<file path="src/rtl/pop_acc_pkg.sv">
// Shared widths, typedefs and packer state for the popcount accumulate/sign stage.
package pop_acc_pkg;

  function automatic int calc_acc_w(input int pop_w, input int chunks);
    return $clog2(chunks * ((1 << pop_w) - 1) + 1) + 1;
  endfunction

  function automatic int calc_cnt_w(input int n);
    return (n <= 1) ? 1 : $clog2(n);
  endfunction

  localparam int POP_W_DEF  = 10;
  localparam int CHUNKS_DEF = 4;
  localparam int ACC_W_DEF  = calc_acc_w(POP_W_DEF, CHUNKS_DEF);

  typedef logic signed [ACC_W_DEF-1:0] acc_t;
  typedef logic signed [ACC_W_DEF-1:0] thr_t;

  // S_FLUSH marks the cycle in which a partial word is moved to the output
  typedef enum logic {S_ACC, S_FLUSH} pack_state_e;

endpackage

</file>
<file path="src/rtl/pop_acc_sign_bit_packer.sv">
// Packs activations LSB-first, handles sticky flush, and owns the 1-deep output skid register.
module bit_packer
  import pop_acc_pkg::*;
#(
  parameter  int OUT_BITS = 32,
  localparam int NB_W     = $clog2(OUT_BITS + 1)
) (
  input  logic                clk,
  input  logic                rst_n,
  input  logic                act_valid,
  input  logic                act,
  input  logic                flush,
  input  logic                idle,
  input  logic                out_ready,
  output logic                last_slot,
  output logic                flush_wait,
  output logic                out_valid,
  output logic [OUT_BITS-1:0] out_word,
  output logic [NB_W-1:0]     out_nbits
);

  logic [OUT_BITS-1:0] pack_reg;
  logic [OUT_BITS-1:0] hit_mask;
  logic [OUT_BITS-1:0] pack_set;
  logic [NB_W-1:0]     bit_cnt_reg;
  logic                flush_pend_reg;
  logic                slot_free;
  logic                flush_clear;
  logic                full_load;
  pack_state_e         state;

  genvar gi;
  generate
    for (gi = 0; gi < OUT_BITS; gi++) begin : g_hit
      assign hit_mask[gi] = (bit_cnt_reg == NB_W'(gi));
    end
  endgenerate

  assign pack_set    = pack_reg | ((act_valid & act) ? hit_mask : '0);
  assign last_slot   = (bit_cnt_reg == NB_W'(OUT_BITS - 1));
  assign flush_wait  = flush_pend_reg & (bit_cnt_reg != '0);
  assign slot_free   = !out_valid | out_ready;
  assign full_load   = act_valid & last_slot;
  // An empty word clears the flush without needing the output slot
  assign flush_clear = flush_pend_reg & idle & ((bit_cnt_reg == '0) | slot_free);

  always_comb begin
    state = S_ACC;
    if (flush_pend_reg && idle && (bit_cnt_reg != '0) && slot_free)
      state = S_FLUSH;
  end

  always_ff @(posedge clk or negedge rst_n) begin
    if (!rst_n) begin
      pack_reg       <= '0;
      bit_cnt_reg    <= '0;
      flush_pend_reg <= 1'b0;
      out_valid      <= 1'b0;
      out_word       <= '0;
      out_nbits      <= '0;
    end else begin
      flush_pend_reg <= (flush_pend_reg & !flush_clear) | flush;
      if (full_load) begin
        out_word    <= pack_set;
        out_nbits   <= NB_W'(OUT_BITS);
        out_valid   <= 1'b1;
        pack_reg    <= '0;
        bit_cnt_reg <= '0;
      end else if (state == S_FLUSH) begin
        out_word    <= pack_reg;
        out_nbits   <= bit_cnt_reg;
        out_valid   <= 1'b1;
        pack_reg    <= '0;
        bit_cnt_reg <= '0;
      end else begin
        if (out_ready)
          out_valid <= 1'b0;
        if (act_valid) begin
          pack_reg    <= pack_set;
          bit_cnt_reg <= bit_cnt_reg + NB_W'(1);
        end
      end
    end
  end

endmodule

</file>
<file path="src/rtl/pop_acc_sign.sv">
// Accumulates CHUNKS partial popcounts per neuron and thresholds them into packed activations.
// Define POPACC_BIPOLAR_EN to compare 2*sum-N_TOTAL instead of the raw sum.
module pop_acc_sign
  import pop_acc_pkg::*;
#(
  parameter  int POP_W    = 10,
  parameter  int CHUNKS   = 4,
  parameter  int N_TOTAL  = 2304,
  parameter  int OUT_BITS = 32,
  localparam int ACC_W    = calc_acc_w(POP_W, CHUNKS),
  localparam int NB_W     = $clog2(OUT_BITS + 1)
) (
  input  logic                clk,
  input  logic                rst_n,
  input  logic                in_valid,
  output logic                in_ready,
  input  logic [POP_W-1:0]    in_pop,
  input  logic [ACC_W-1:0]    in_thr,
  input  logic                in_flip,
  input  logic                flush,
  output logic                out_valid,
  input  logic                out_ready,
  output logic [OUT_BITS-1:0] out_word,
  output logic [NB_W-1:0]     out_nbits
);

  localparam int CW    = calc_cnt_w(CHUNKS);
  localparam int CMP_W = ACC_W + 2;

  logic [CW-1:0]           chunk_cnt_reg;
  logic [ACC_W-1:0]        acc_reg;
  logic [ACC_W-1:0]        thr_reg;
  logic                    flip_reg;
  logic                    first_chunk;
  logic                    last_chunk;
  logic                    in_fire;
  logic [ACC_W-1:0]        sum;
  logic [ACC_W-1:0]        thr_sel;
  logic                    flip_sel;
  logic signed [CMP_W-1:0] cmp_val;
  logic signed [CMP_W-1:0] thr_ext;
  logic                    act;
  logic                    last_slot;
  logic                    flush_wait;

  assign first_chunk = (chunk_cnt_reg == '0);
  assign last_chunk  = (chunk_cnt_reg == CW'(CHUNKS - 1));
  assign in_fire     = in_valid & in_ready;

  // Chunk 0 bypasses the latched threshold/flip so CHUNKS==1 works unchanged
  assign sum      = (first_chunk ? '0 : acc_reg) + ACC_W'(in_pop);
  assign thr_sel  = first_chunk ? in_thr  : thr_reg;
  assign flip_sel = first_chunk ? in_flip : flip_reg;
  assign thr_ext  = {{2{thr_sel[ACC_W-1]}}, thr_sel};

`ifdef POPACC_BIPOLAR_EN
  assign cmp_val = $signed({1'b0, sum, 1'b0}) - $signed(CMP_W'(N_TOTAL));
`else
  assign cmp_val = $signed({2'b00, sum});
`endif

  assign act = (cmp_val >= thr_ext) ^ flip_sel;

  // Stall only when the chunk would need the occupied output slot
  assign in_ready = !(out_valid && !out_ready &&
                      ((last_chunk && last_slot) || (first_chunk && flush_wait)));

  always_ff @(posedge clk or negedge rst_n) begin
    if (!rst_n) begin
      chunk_cnt_reg <= '0;
      acc_reg       <= '0;
      thr_reg       <= '0;
      flip_reg      <= 1'b0;
    end else if (in_fire) begin
      acc_reg       <= sum;
      chunk_cnt_reg <= last_chunk ? '0 : chunk_cnt_reg + CW'(1);
      if (first_chunk) begin
        thr_reg  <= in_thr;
        flip_reg <= in_flip;
      end
    end
  end

  bit_packer #(
    .OUT_BITS(OUT_BITS)
  ) u_packer (
    .clk        (clk),
    .rst_n      (rst_n),
    .act_valid  (in_fire & last_chunk),
    .act        (act),
    .flush      (flush),
    .idle       (first_chunk & !in_fire),
    .out_ready  (out_ready),
    .last_slot  (last_slot),
    .flush_wait (flush_wait),
    .out_valid  (out_valid),
    .out_word   (out_word),
    .out_nbits  (out_nbits)
  );

endmodule

</file>
<file path="config.mk">
export PLATFORM = ihp-sg13g2
export DESIGN_NAME = pop_acc_sign
export DESIGN_NICKNAME = d
export VERILOG_FILES = /design/src/rtl/pop_acc_pkg.sv /design/src/rtl/pop_acc_sign_bit_packer.sv /design/src/rtl/pop_acc_sign.sv
export SDC_FILE = /design/constraint.sdc
export NUM_CORES = 1
export LEC_CHECK = 0
export BUFFER_PORTS_ARGS = -buffer_cell sg13g2_buf_2
export CORE_AREA = 18 18 263 144
export DETAILED_ROUTE_END_ITERATION = 8
export DIE_AREA = 0 0 281 162
export MAX_ROUTING_LAYER = Metal4
export SYNTH_ARGS = -nofsm -noshare
export SYNTH_HDL_FRONTEND = slang
export SYNTH_SLANG_ARGS = --single-unit
</file>
<file path="constraint.sdc">
create_clock -name clk -period 2.3 [get_ports clk]
set_clock_uncertainty 0.1 [all_clocks]
set_input_delay 0.23 -clock clk [delete_from_list [all_inputs] [get_ports clk]]
set_output_delay 0.23 -clock clk [all_outputs]
set_load 0.02 [all_outputs]
</file>
==> flow_summary_export.csv, run 1 <==
group,metric,value,unit
run_status,outcome,"complete, but fails checks",
placement,post_dp_cell_area,0.01213,mm2
detailed_routing,route.final.wire_length,23.80,mm
finish,final_design_area_no_fill,0.01321,mm2
grt,number_of_global_route_vias_before_repair,5834,
timing,post-route-min-period,2.318,ns
finish,layout_cell_share_with_drive_strength_beyond_1,16.49,%
worst_setup_path,critPathArrivalTime,2.38,ns
clocking,cts_max_path_buffers,2,
detailed_routing,vias_per_cell,6.332,
synthesis,synth_xor_xnor_area_share,2.449,%
floorplan,fp-row-count,33,
synthesis,seq_area_frac_synth,46.55,%
clocking,clock_sinks,107,
placement,place_congestion,0.5996,
worst_setup_path,critical_path_peak_fanout,8,
floorplan,coreArea,0.03048,mm2
grt,grt_start_max_net_pins,17,
synthesis,yosys_register_bits,107,
timing,max-slew-margin-rel,84.81,%
timing,final_critical_path_setup_slack,-0.01806,ns
synthesis,synth_nets,722,
synthesis,yosys-top-cells-area,"dfrbpq_1, mux2_1, o21ai_1, nand2_1, a21oi_1",
clocking,clock_latency,0.30,ns
timing,timing.final.setup_violations,9,
floorplan,starting_utilization_of_the_core_area,36.95,%
synthesis,synth.yosys.warnings,1,
pwr,cellLeakagePower,1155,nW
synthesis,netlist-cell-type-count,32,
placement,port-buffer-count,68,
worst_setup_path,cp_data_required_time,2.36,ns
detailed_routing,num_vias,5376,
worst_setup_path,critical_path.endpoint_type,"flop",
run_status,violated_checks,"fanout limit, setup timing",
floorplan,io-pin-count,69,
floorplan,floorplan.die_area,0.04552,mm2
grt,grt_pass1_wl,37.40,mm
detailed_routing,top_layer_used,"Metal4",
synthesis,primary_ff_master_synth,"dfrbpq_1",
placement,place_inst,805,
clocking,clk_transition_reported_paths,0.03,ns
clocking,clock_tree_from_tritoncts,"built",
grt,antenna_found_initial,0,
placement,dp.final_hpwl,18.86,mm
timing,slew_violations,0,
detailed_routing,sum_of_metal4_wire_segment_lengths_after_detailed_routing,531,um
synthesis,synth_simple_gate_area_share,21.58,%
synthesis,synth_compound_gate_area_share,14.13,%
timing,final-hold-violation-count,0,
detailed_routing,post_drt_wl_per_cell,28.03,um
finish,diodes,0,
floorplan,n_tap_cell,0,
floorplan,horizontal_die_dimension,281,um
floorplan,die_height,162,um
worst_setup_path,timing.reg2reg.setup_slack,-0.02,ns
synthesis,synthesis.instances,693,
detailed_routing,detail-route-antenna-nets,0,
synthesis,netlist.top_cell.by_area,"dfrbpq_1",
pwr,cellPowerDensity,646.9,mW/mm2
finish,register_area,0.005258,mm2
clocking,cts_root_buf,"buf_8",
timing,number_of_max_fanout_violations_in_the_final_report,1,
finish,multi_input_area,0.005309,mm2
hold_path,hp-class,"input pin to flop",
finish,fin_util,43.35,%
timing,tightest_slew,0.3809,ns
finish,layout.cells.non_filler,849,
clocking,tritoncts.num_buffers,17,
worst_setup_path,timing_worst_setup_path_type,"flop to flop",
detailed_routing,metal3WireLength,13.39,mm
pwr,vdd.ir_drop.worst,7.777,mV
grt,grt_use_total,9.787,%
timing,setup_total_negative_slack,-0.08007,ns
synthesis,combinational_family_with_the_most_area_after_synthesis,"simple AND/OR/NAND/NOR gates",
finish,final_nets,875,
synthesis,synth_mux_area_share,8.702,%
timing,clock.fmax,431.4,MHz
detailed_routing,initialDrtViolationCount,202,
detailed_routing,drc_violation_count_after_routing,0,
grt,grt-ovfl-total,0,
finish,flow.area_growth_from_synthesis,17.34,%
run,timing.max_cap.violations,0,
timing,grt_setup_unrepaired,"true",
synthesis,syn_area_per_cell,16.25,um2
clocking,htree_levels,4,
detailed_routing,route.layer.metal2.wl,9.879,mm
synthesis,synth_area,0.01126,mm2
detailed_routing,dr_pass1_iterations,4,
worst_setup_path,cp-start-kind,"flop",
timing,final_min_period_over_clock_period,100.8,%
synthesis,yosys.area.top_type_share,46.55,%
finish,fillers,1857,
[layer usage]
metal   global-route usage (%)  up-vias
Metal1                       -     2813
Metal2                   13.27     2486
Metal3                   14.48       77
Metal4                 0.09731        0
Metal5                       -        -
[worst paths after layout]
kind | startpoint | end | cells after the start
min in group asynchronous | rst_n | chunk_cnt_reg[1]$_DFFE_PN0P_ | 1
worst min register to register | u_packer.pack_reg[11]$_DFFE_PN0P_ | u_packer.pack_reg[11]$_DFFE_PN0P_ | 2
worst max-delay path | acc_reg[0]$_DFFE_PN0P_ | u_packer.pack_reg[17]$_DFFE_PN0P_ | 15
worst max register to register | acc_reg[0]$_DFFE_PN0P_ | u_packer.pack_reg[17]$_DFFE_PN0P_ | 15
max in group asynchronous | rst_n | acc_reg[10]$_DFFE_PN0P_ | 4
worst min-delay path | flush | u_packer.flush_pend_reg$_DFF_PN0_ | 2
[cells by family (layout without fill, tap and decap cells)]
kind of cell	after synthesis	count (layout)
AO/OA/AOI/OAI	156	156
XOR/XNOR	19	19
flip-flops	107	107
AND/OR/NAND/NOR	272	272
buffers and inverters	85	241
multiplexers	54	54
[synth_stat cells, drive strengths merged, types with 9 or more instances]
| cell type | count |
|---|---|
| a21o | 14 |
| a21oi | 34 |
| a221oi | 17 |
| a22oi | 15 |
| and2 | 22 |
| buf | 66 |
| dfrbpq | 107 |
| inv | 19 |
| mux2 | 54 |
| nand2 | 79 |
| nand2b | 17 |
| nand3 | 32 |
| nand4 | 18 |
| nor2 | 37 |
| nor2b | 24 |
| nor3 | 9 |
| o21ai | 76 |
| xnor2 | 13 |
[where the power goes]
group / total (mW) / internal [mW] / switching, mW
clock network: 1.59 / 1.05 / 0.544
registers: 3.36 / 3.14 / 0.224
logic: 3.59 / 1.67 / 1.92
total: 8.55 / 5.86 / 2.69
[cell usage in the layout (no fill, tap or decap), types with 3 or more instances in the layout]
| cell | netlist | routed |
|---|---|---|
| or3_1 | 6 | 6 |
| dfrbpq_1 | 107 | 98 |
| a21oi_1 | 33 | 30 |
| and3_1 | 7 | 7 |
| or4_1 | 4 | 4 |
| nand2b_1 | 17 | 16 |
| and2_1 | 22 | 21 |
| and4_1 | 4 | 4 |
| buf_2 | 19 | 89 |
| mux2_1 | 54 | 54 |
| nand4_1 | 18 | 18 |
| a221oi_1 | 17 | 17 |
| nor3_1 | 9 | 9 |
| a21o_1 | 14 | 14 |
| buf_4 | 6 | 4 |
| or2_1 | 4 | 3 |
| a22oi_1 | 15 | 15 |
| xor2_1 | 6 | 6 |
| inv_1 | 19 | 24 |
| nor2_2 | 4 | 4 |
| buf_8 | 5 | 8 |
| nand3_1 | 32 | 32 |
| nor2b_1 | 24 | 23 |
| buf_16 | 0 | 16 |
| nand3b_1 | 4 | 4 |
| nor2_1 | 33 | 33 |
| o21ai_1 | 76 | 76 |
| buf_1 | 36 | 99 |
| nand2_1 | 79 | 78 |
| dfrbpq_2 | 0 | 9 |
| nor4_1 | 4 | 4 |
| a21oi_2 | 1 | 4 |
| xnor2_1 | 13 | 13 |
[layout make-up]
class	count	area share (%)
clock inverter	5	0.2060
multi-input combinational	501	40.18
timing repair buffer	200	13.36
clock buffer	17	5.672
sequential	107	39.80
inverter	19	0.7828
[worst max-delay path: stages (launching register included)]
cell and delay [ns]:
dfrbpq_2 0.20, nand3_1 0.13, a21oi_2 0.15, a21o_1 0.16
and2_2 0.14, buf_1 0.08, a221oi_1 0.07, a221oi_1 0.16
xnor2_1 0.25, or3_1 0.17, a21o_1 0.10, nand3_1 0.11
buf_8 0.12, buf_4 0.08, buf_8 0.08, o21ai_1 0.09
[what timing repair did]
item,4_1_cts,5_1_grt
gates resized for setup,0,27
hold buffers,0,1
endpoints found under the setup margin,1,32
pin swaps,1,31
endpoints found under the hold margin,0,1
setup buffers,1,21
[metrics by stage]
stage | power [mW] | setup WS (ns) | hold WS (ns)
after CTS | 8.153 | 0.001000 | 0.01191
after detailed placement | 6.519 | -0.03525 | 0.1794
after global routing | 9.039 | -0.1294 | 0.004365
after floorplan | 5.754 | 0.2005 | 0.1616
after global placement | 6.521 | -0.03390 | 0.1729
final | 8.547 | -0.01806 | 0.01459
(Power assumes the default switching activity.)
==> inputs of run 2 (changes only) <==
CORE_AREA = 18 18 254 140   (was 18 18 263 144)
DIE_AREA = 0 0 272 158   (was 0 0 281 162)
SYNTH_HIERARCHICAL = 1   (was default)
==> run 2 against run 1 <==
  * The run still ends with fanout limit, setup timing unresolved
  * Combinational power down 23%
  * Count of clock-buffer cells in the layout did not move
  * Non-clock buffer count increased by 42
  * Highest routed layer unchanged
  * Sequential power fell by 1%
  * Critical path type unchanged
  * Largest power group is now registers
  * Largest cell class is now registers
  * Global-route usage is 0.18 points higher
==> flow_summary_export.csv, run 2 <==
group,metric,value,unit
run_status,outcome,"complete, but fails checks",
run_status,violated_checks,"fanout limit, setup timing",
hold_path,hold_path_depth,2,
pwr,vdd.ir_drop.worst,14.80,mV
clocking,tritoncts.num_buffers,17,
worst_setup_path,worst_path_most_repeated_cell,"a221oi_1",
placement,dp.final_hpwl,17.89,mm
worst_setup_path,critical_path_peak_fanout,5,
hold_path,hold_path.startpoint,"in_flip",
timing,tightest_slew,0.5841,ns
worst_setup_path,cp_data_required_time,2.37,ns
finish,most_frequent_standard_cell_in_the_layout_excluding_fill_and_tap_cells,"buf_1",
finish,final_nets,852,
grt,grt-ovfl-total,0,
timing,final_min_period_over_clock_period,121.2,%
worst_setup_path,kind_of_cell_adding_the_most_delay_to_the_critical_path,"compound AO/OA/AOI/OAI gates",
synthesis,yosys.area.top_type_share,50.14,%
worst_setup_path,timing.rr.start,"acc_reg[2]$_DFFE_PN0P_",
worst_setup_path,timing.critical_path.cells,"a221oi_1, a221oi_1, o21ai_1, buf_1, a21oi_1, a22oi_1, a22oi_1, nor3_2, a21oi_2, a221oi_1, buf_1, and2_1, o21ai_1, nand4_1, nand2_2, buf_2, nor3_2, buf_2, a21oi_2, nor2_2",
worst_setup_path,cp-startpoint,"acc_reg[2]$_DFFE_PN0P_",
timing,number_of_max_fanout_violations_in_the_final_report,1,
finish,layout_cell_share_with_drive_strength_beyond_1,20.34,%
synthesis,netlist-cell-type-count,34,
synthesis,seq_area_frac_synth,50.14,%
timing,final-hold-violation-count,0,
detailed_routing,initialDrtViolationCount,287,
timing,clock.fmax,358.7,MHz
worst_setup_path,worst_r2r_path_depth,20,
detailed_routing,num_vias,5104,
floorplan,horizontal_die_dimension,272,um
synthesis,synth.cells.most_frequent,"dfrbpq_1, nor2_1, a21oi_1",
worst_setup_path,crit_cells,20,
synthesis,netlist.top_cell.by_area,"dfrbpq_1",
detailed_routing,route.final.wire_length,22.82,mm
worst_setup_path,cp-start-kind,"flop",
timing,timing.final.setup_violations,33,
synthesis,primary_ff_master_synth,"dfrbpq_1",
grt,grt_use_total,9.969,%
worst_setup_path,cpMaxStageDelayCell,"a221oi_1",
synthesis,synth.yosys.warnings,4,
timing,final_critical_path_setup_slack,-0.4877,ns
grt,number_of_global_route_vias_before_repair,5447,
finish,fillers,1681,
finish,final_cell_mix,"buf_1, dfrbpq_1, buf_2",
floorplan,coreArea,0.02851,mm2
grt,grt_pass1_wl,35.97,mm
finish,multi_input_area,0.004884,mm2
worst_setup_path,timing_worst_setup_path_type,"flop to flop",
finish,register_area,0.005244,mm2
clocking,cts_root_buf,"buf_8",
hold_path,hp-class,"input pin to flop",
placement,place_congestion,0.6098,
floorplan,floorplan.die_area,0.04298,mm2
synthesis,synth_area,0.01045,mm2
placement,port-buffer-count,68,
synthesis,yosys-top-cells-area,"dfrbpq_1, mux2_1, a21oi_1, nor2_1, o21ai_1",
clocking,clock_sinks,107,
timing,post-route-min-period,2.788,ns
detailed_routing,detail-route-antenna-nets,0,
clocking,clock_tree_from_tritoncts,"built",
worst_setup_path,timing.reg2reg.setup_slack,-0.49,ns
worst_setup_path,critical_path.endpoint_type,"flop",
synthesis,syn_area_per_cell,17.54,um2
finish,fin_util,45.78,%
finish,flow.area_growth_from_synthesis,24.84,%
floorplan,fp-row-count,32,
detailed_routing,dr_pass1_iterations,4,
finish,layout.cells.non_filler,826,
timing,slew_violations,0,
worst_setup_path,critPathArrivalTime,2.86,ns
synthesis,yosys.cell_count.top_type,"dfrbpq_1",
grt,antenna_found_initial,0,
clocking,htree_levels,4,
floorplan,starting_utilization_of_the_core_area,36.67,%
run,timing.max_cap.violations,0,
synthesis,synth_nets,625,
pwr,cellLeakagePower,1047,nW
synthesis,synthesis.instances,596,
placement,post_dp_cell_area,0.01198,mm2
floorplan,n_tap_cell,0,
clocking,clk_transition_reported_paths,0.03,ns
pwr,cellPowerDensity,588.9,mW/mm2
worst_setup_path,critPathBufInv,4,
timing,grt_setup_unrepaired,"true",
grt,grt_start_max_net_pins,17,
synthesis,yosys_register_bits,107,
floorplan,io-pin-count,69,
timing,max-slew-margin-rel,76.70,%
finish,final_design_area_no_fill,0.01305,mm2
detailed_routing,vias_per_cell,6.179,
clocking,cts_max_path_buffers,2,
worst_setup_path,critical_path.max_stage_delay,0.23,ns
detailed_routing,drc_violation_count_after_routing,0,
clocking,clock_latency,0.30,ns
floorplan,die_height,158,um
detailed_routing,post_drt_wl_per_cell,27.63,um
placement,place_inst,791,
finish,diodes,0,
## run 2: changes by cell type after synthesis, moves of 14 or more
cell     delta
o21ai_1    -42
nand2_1    -38
nor2_1     +35
a21oi_1    +33
buf_1      -22
nand3_1    -21
nor2b_1    -15
buf_2      -14
## run 2: cell families (layout without fill, tap and decap cells)
group | Yosys count | in the layout | synth area share (%)
AOI/OAI and AO/OA | 130 | 130 | 12.44
DFF | 107 | 107 | 50.14
and+or+nand+nor | 232 | 232 | 19.49
muxes | 58 | 58 | 10.10
buffers and inverters | 49 | 279 | 5.050
xor gates and xnor gates | 20 | 20 | 2.777
## run 2: area by class of cell
cell class	count	area share, %
Timing Repair Buffer	242	15.82
Clock inverter	5	0.2085
Multi-Input combinational cell	440	37.43
Sequential cell	107	40.18
Inverter	15	0.6256
Clock buffer	17	5.742
## run 2: final timing paths
check / endpoint
hold reg to reg: u_packer/pack_reg[23]$_DFFE_PN0P_
max in group asynchronous: acc_reg[5]$_DFFE_PN0P_
setup reg to reg: u_packer/pack_reg[27]$_DFFE_PN0P_
hold / removal: flip_reg$_DFFE_PN0P_
setup / recovery: u_packer/pack_reg[27]$_DFFE_PN0P_
min in group asynchronous: u_packer/out_word[8]$_DFFE_PN0P_
## run 2: repair_timing
action                                  in CTS  in global routing
endpoints found under the setup margin      33                 40
setup buffers                                6                  4
resized for setup                           14                 17
pin swaps                                   24                 13
hold buffers                                 3                  0
endpoints found under the hold margin        3                  0
## run 2: routing by layer
metal   vias up  routed length, um  track usage [%]
Metal5        -                  0                -
Metal4        0                539                0
Metal2     2367              11290            16.61
Metal1     2623                  -                -
Metal3      114              10990            12.52
## run 2: metrics by stage
step / hold WS [ns] / setup WS [ns] / total power, mW / TNS (ns)
finish: 0.03684 / -0.4877 / 7.686 / -14.44
global route: 0.004040 / -0.7797 / 8.114 / -23.73
CTS: 0.009705 / -0.4773 / 7.639 / -14.21
detailed placement: 0.1787 / -0.7119 / 5.972 / -21.64
global placement: 0.1758 / -0.6186 / 5.855 / -18.45
floorplan: 0.1613 / -0.2237 / 5.098 / -6.033
## run 2: power by group
group	internal, mW	switching (mW)
clock	1.05	0.552
sequential	3.09	0.215
combinational	1.31	1.47
==> inputs of run 3 (changes only) <==
clock period = 2.43 ns   (was 2.3 ns; I/O delays follow)
==> run 3 against run 2 <==
  * The flow still finishes with violations (fanout limit, setup timing)
  * Routed wire length grew 2.7%
  * Hold slack lost 0.011 ns
  * First-iteration DRC count grew 36%
  * Clock power shrank 6%
  * Count of clock-buffer cells in the layout is the same
  * Register-to-register slack is essentially flat
  * Sequential power shrank 5%
  * Critical path depth grew 12
  * Largest power group unchanged
==> flow_summary_export.csv, run 3 (synthesis results as in run 2) <==
group,metric,value,unit
floorplan,starting_utilization_of_the_core_area,36.67,%
floorplan,horizontal_die_dimension,272,um
worst_setup_path,critPathBufInv,25,
placement,port-buffer-count,68,
grt,grt_pass1_wl,35.92,mm
timing,final_min_period_over_clock_period,119.9,%
detailed_routing,detail-route-antenna-nets,0,
finish,layout_cell_share_with_drive_strength_beyond_1,19.90,%
worst_setup_path,cp-start-kind,"flop",
run_status,outcome,"complete, but fails checks",
detailed_routing,vias_per_cell,6.185,
timing,setup_total_negative_slack,-11.97,ns
floorplan,coreArea,0.02851,mm2
finish,final_nets,855,
detailed_routing,post_drt_wl_per_cell,28.27,um
placement,dp.final_hpwl,18.08,mm
worst_setup_path,timing.rr.start,"acc_reg[2]$_DFFE_PN0P_",
timing,final-hold-violation-count,0,
floorplan,fp-row-count,32,
hold_path,hp-class,"input pin to flop",
clocking,clock_sinks,107,
detailed_routing,drc_violation_count_after_routing,0,
run_status,violated_checks,"fanout limit, setup timing",
clocking,clock_tree_from_tritoncts,"built",
pwr,post-layout-total-power,7.380,mW
worst_setup_path,cpMaxStageDelayCell,"dfrbpq_2",
timing,max-slew-margin-rel,77.77,%
placement,dpl_worst_slack,-0.5369,ns
clocking,tritoncts.num_buffers,17,
worst_setup_path,cp_data_required_time,2.49,ns
finish,flow.area_growth_from_synthesis,25.30,%
worst_setup_path,cp-startpoint,"acc_reg[2]$_DFFE_PN0P_",
worst_setup_path,timing_worst_setup_path_type,"flop to flop",
timing,clock.fmax,343.3,MHz
timing,timing.final.setup_violations,34,
placement,place_congestion,0.5975,
grt,antenna_found_initial,0,
pwr,switching_power,2.175,mW
finish,diodes,0,
grt,grt_use_total,9.963,%
floorplan,io-pin-count,69,
clocking,clk_transition_reported_paths,0.03,ns
detailed_routing,num_vias,5127,
timing,number_of_max_fanout_violations_in_the_final_report,1,
hold_path,hold_path.startpoint,"flush",
pwr,clock_power_share,20.4,%
finish,most_frequent_standard_cell_in_the_layout_excluding_fill_and_tap_cells,"buf_1",
timing,post-route-min-period,2.913,ns
pwr,sw_frac_of_total,29.48,%
detailed_routing,route.final.wire_length,23.43,mm
pwr,cellLeakagePower,1044,nW
pwr,cellPowerDensity,563.3,mW/mm2
timing,final_critical_path_setup_slack,-0.4833,ns
run,timing.max_cap.violations,0,
finish,fillers,1691,
floorplan,die_height,158,um
detailed_routing,dr_pass1_iterations,4,
finish,final_cell_mix,"buf_1, dfrbpq_1, buf_2",
worst_setup_path,critical_path_peak_fanout,5,
detailed_routing,initialDrtViolationCount,391,
clocking,cts_root_buf,"buf_8",
floorplan,floorplan.die_area,0.04298,mm2
worst_setup_path,worst_path_most_repeated_cell,"buf_1",
clocking,cts_max_path_buffers,2,
timing,grt_setup_unrepaired,"true",
pwr,vdd.ir_drop.worst,8.083,mV
worst_setup_path,kind_of_cell_adding_the_most_delay_to_the_critical_path,"buffers and inverters",
pwr,pwr-share-comb,37.2,%
clocking,htree_levels,4,
worst_setup_path,critPathArrivalTime,2.97,ns
pwr,share_seq_of_total_power,42.5,%
worst_setup_path,critical_path.endpoint_type,"flop",
grt,number_of_global_route_vias_before_repair,5306,
timing,slew_violations,0,
grt,grt_start_max_net_pins,17,
timing,final.hold.worst_slack,0.02560,ns
timing,tightest_slew,0.5575,ns
pwr,cellInternalPower,5.203,mW
floorplan,n_tap_cell,0,
clocking,clock_latency,0.29,ns
grt,grt-ovfl-total,0,
worst_setup_path,critical_path.max_stage_delay,0.21,ns
-- run 3: cell types whose count changed in the layout (fill, tap and decap cells not counted) --
cell and delta:
dfrbpq_2 +1, dlygate4sd3_1 -2, nor2_2 -4, buf_2 -3
nor3_2 +2, nor2_1 +4, buf_4 -5, nor3_1 -2
nand2_2 +1, nand2_1 -1, buf_1 +8, dfrbpq_1 -1
buf_8 +5
-- run 3: worst paths after layout --
| kind | slack [ns] | cells past startpoint | endpoint |
|---|---|---|---|
| hold reg to reg | 0.18 | 2 | u_packer/pack_reg[22]$_DFFE_PN0P_ |
| setup reg to reg | -0.48 | 32 | acc_reg[5]$_DFFE_PN0P_ |
| hold / removal | 0.03 | 2 | u_packer/flush_pend_reg$_DFF_PN0_ |
| setup / recovery | -0.48 | 32 | acc_reg[5]$_DFFE_PN0P_ |
| min in group asynchronous | 0.09 | 1 | u_packer/pack_reg[3]$_DFFE_PN0P_ |
| max in group asynchronous | 1.46 | 4 | u_packer/out_word[25]$_DFFE_PN0P_ |
-- run 3: per-stage QoR --
step	utilization (%)	cell area [um2]	std cells
2_1_floorplan	-	10550	596
3_3_place_gp	41.66	11880	778
3_5_place_dp	41.66	11880	778
4_1_cts	44.67	12740	803
5_1_grt	45.95	13100	829
6_report	45.95	13100	829
-- run 3: cell type report --
type / instances / area, um2 / area share, %
clock buffers: 17 / 749.3 / 5.720
repair buffers: 245 / 2108 / 16.09
inverters: 15 / 81.65 / 0.6233
flip-flops and latches: 107 / 5245 / 40.04
multi-input cells: 440 / 4888 / 37.31
clock inverters: 5 / 27.22 / 0.2078
-- run 3: power by group through the flow --
stage / Sequential (mW) / Combinational (mW) / Clock [mW]
3_5_place_dp: 3.14 / 2.52 / 0
5_1_grt: 3.17 / 3.03 / 1.59
4_1_cts: 3.13 / 2.56 / 1.53
6_report: 3.13 / 2.74 / 1.50
3_3_place_gp: 3.13 / 2.39 / 0
2_1_floorplan: 3.12 / 1.70 / 0
-- run 3: routing by layer --
layer | global-route usage [%] | part of all wire (%) | wire length [um] | vias to the layer above
Metal1 | - | - | - | 2626
Metal2 | 16.66 | 50 | 11680 | 2356
Metal3 | 12.27 | 47 | 11060 | 145
Metal4 | 0.2496 | 2.9 | 690 | 0
Metal5 | - | 0 | 0 | -
-- run 3: timing repair --
| action | CTS | global route |
|---|---|---|
| endpoints found under the setup margin | 33 | 33 |
| gates cloned | 0 | 0 |
| setup buffers | 3 | 28 |
| pin swaps | 15 | 20 |
| hold endpoints to repair | 1 | 0 |
| hold buffers | 1 | 0 |
| resized for setup | 9 | 23 |
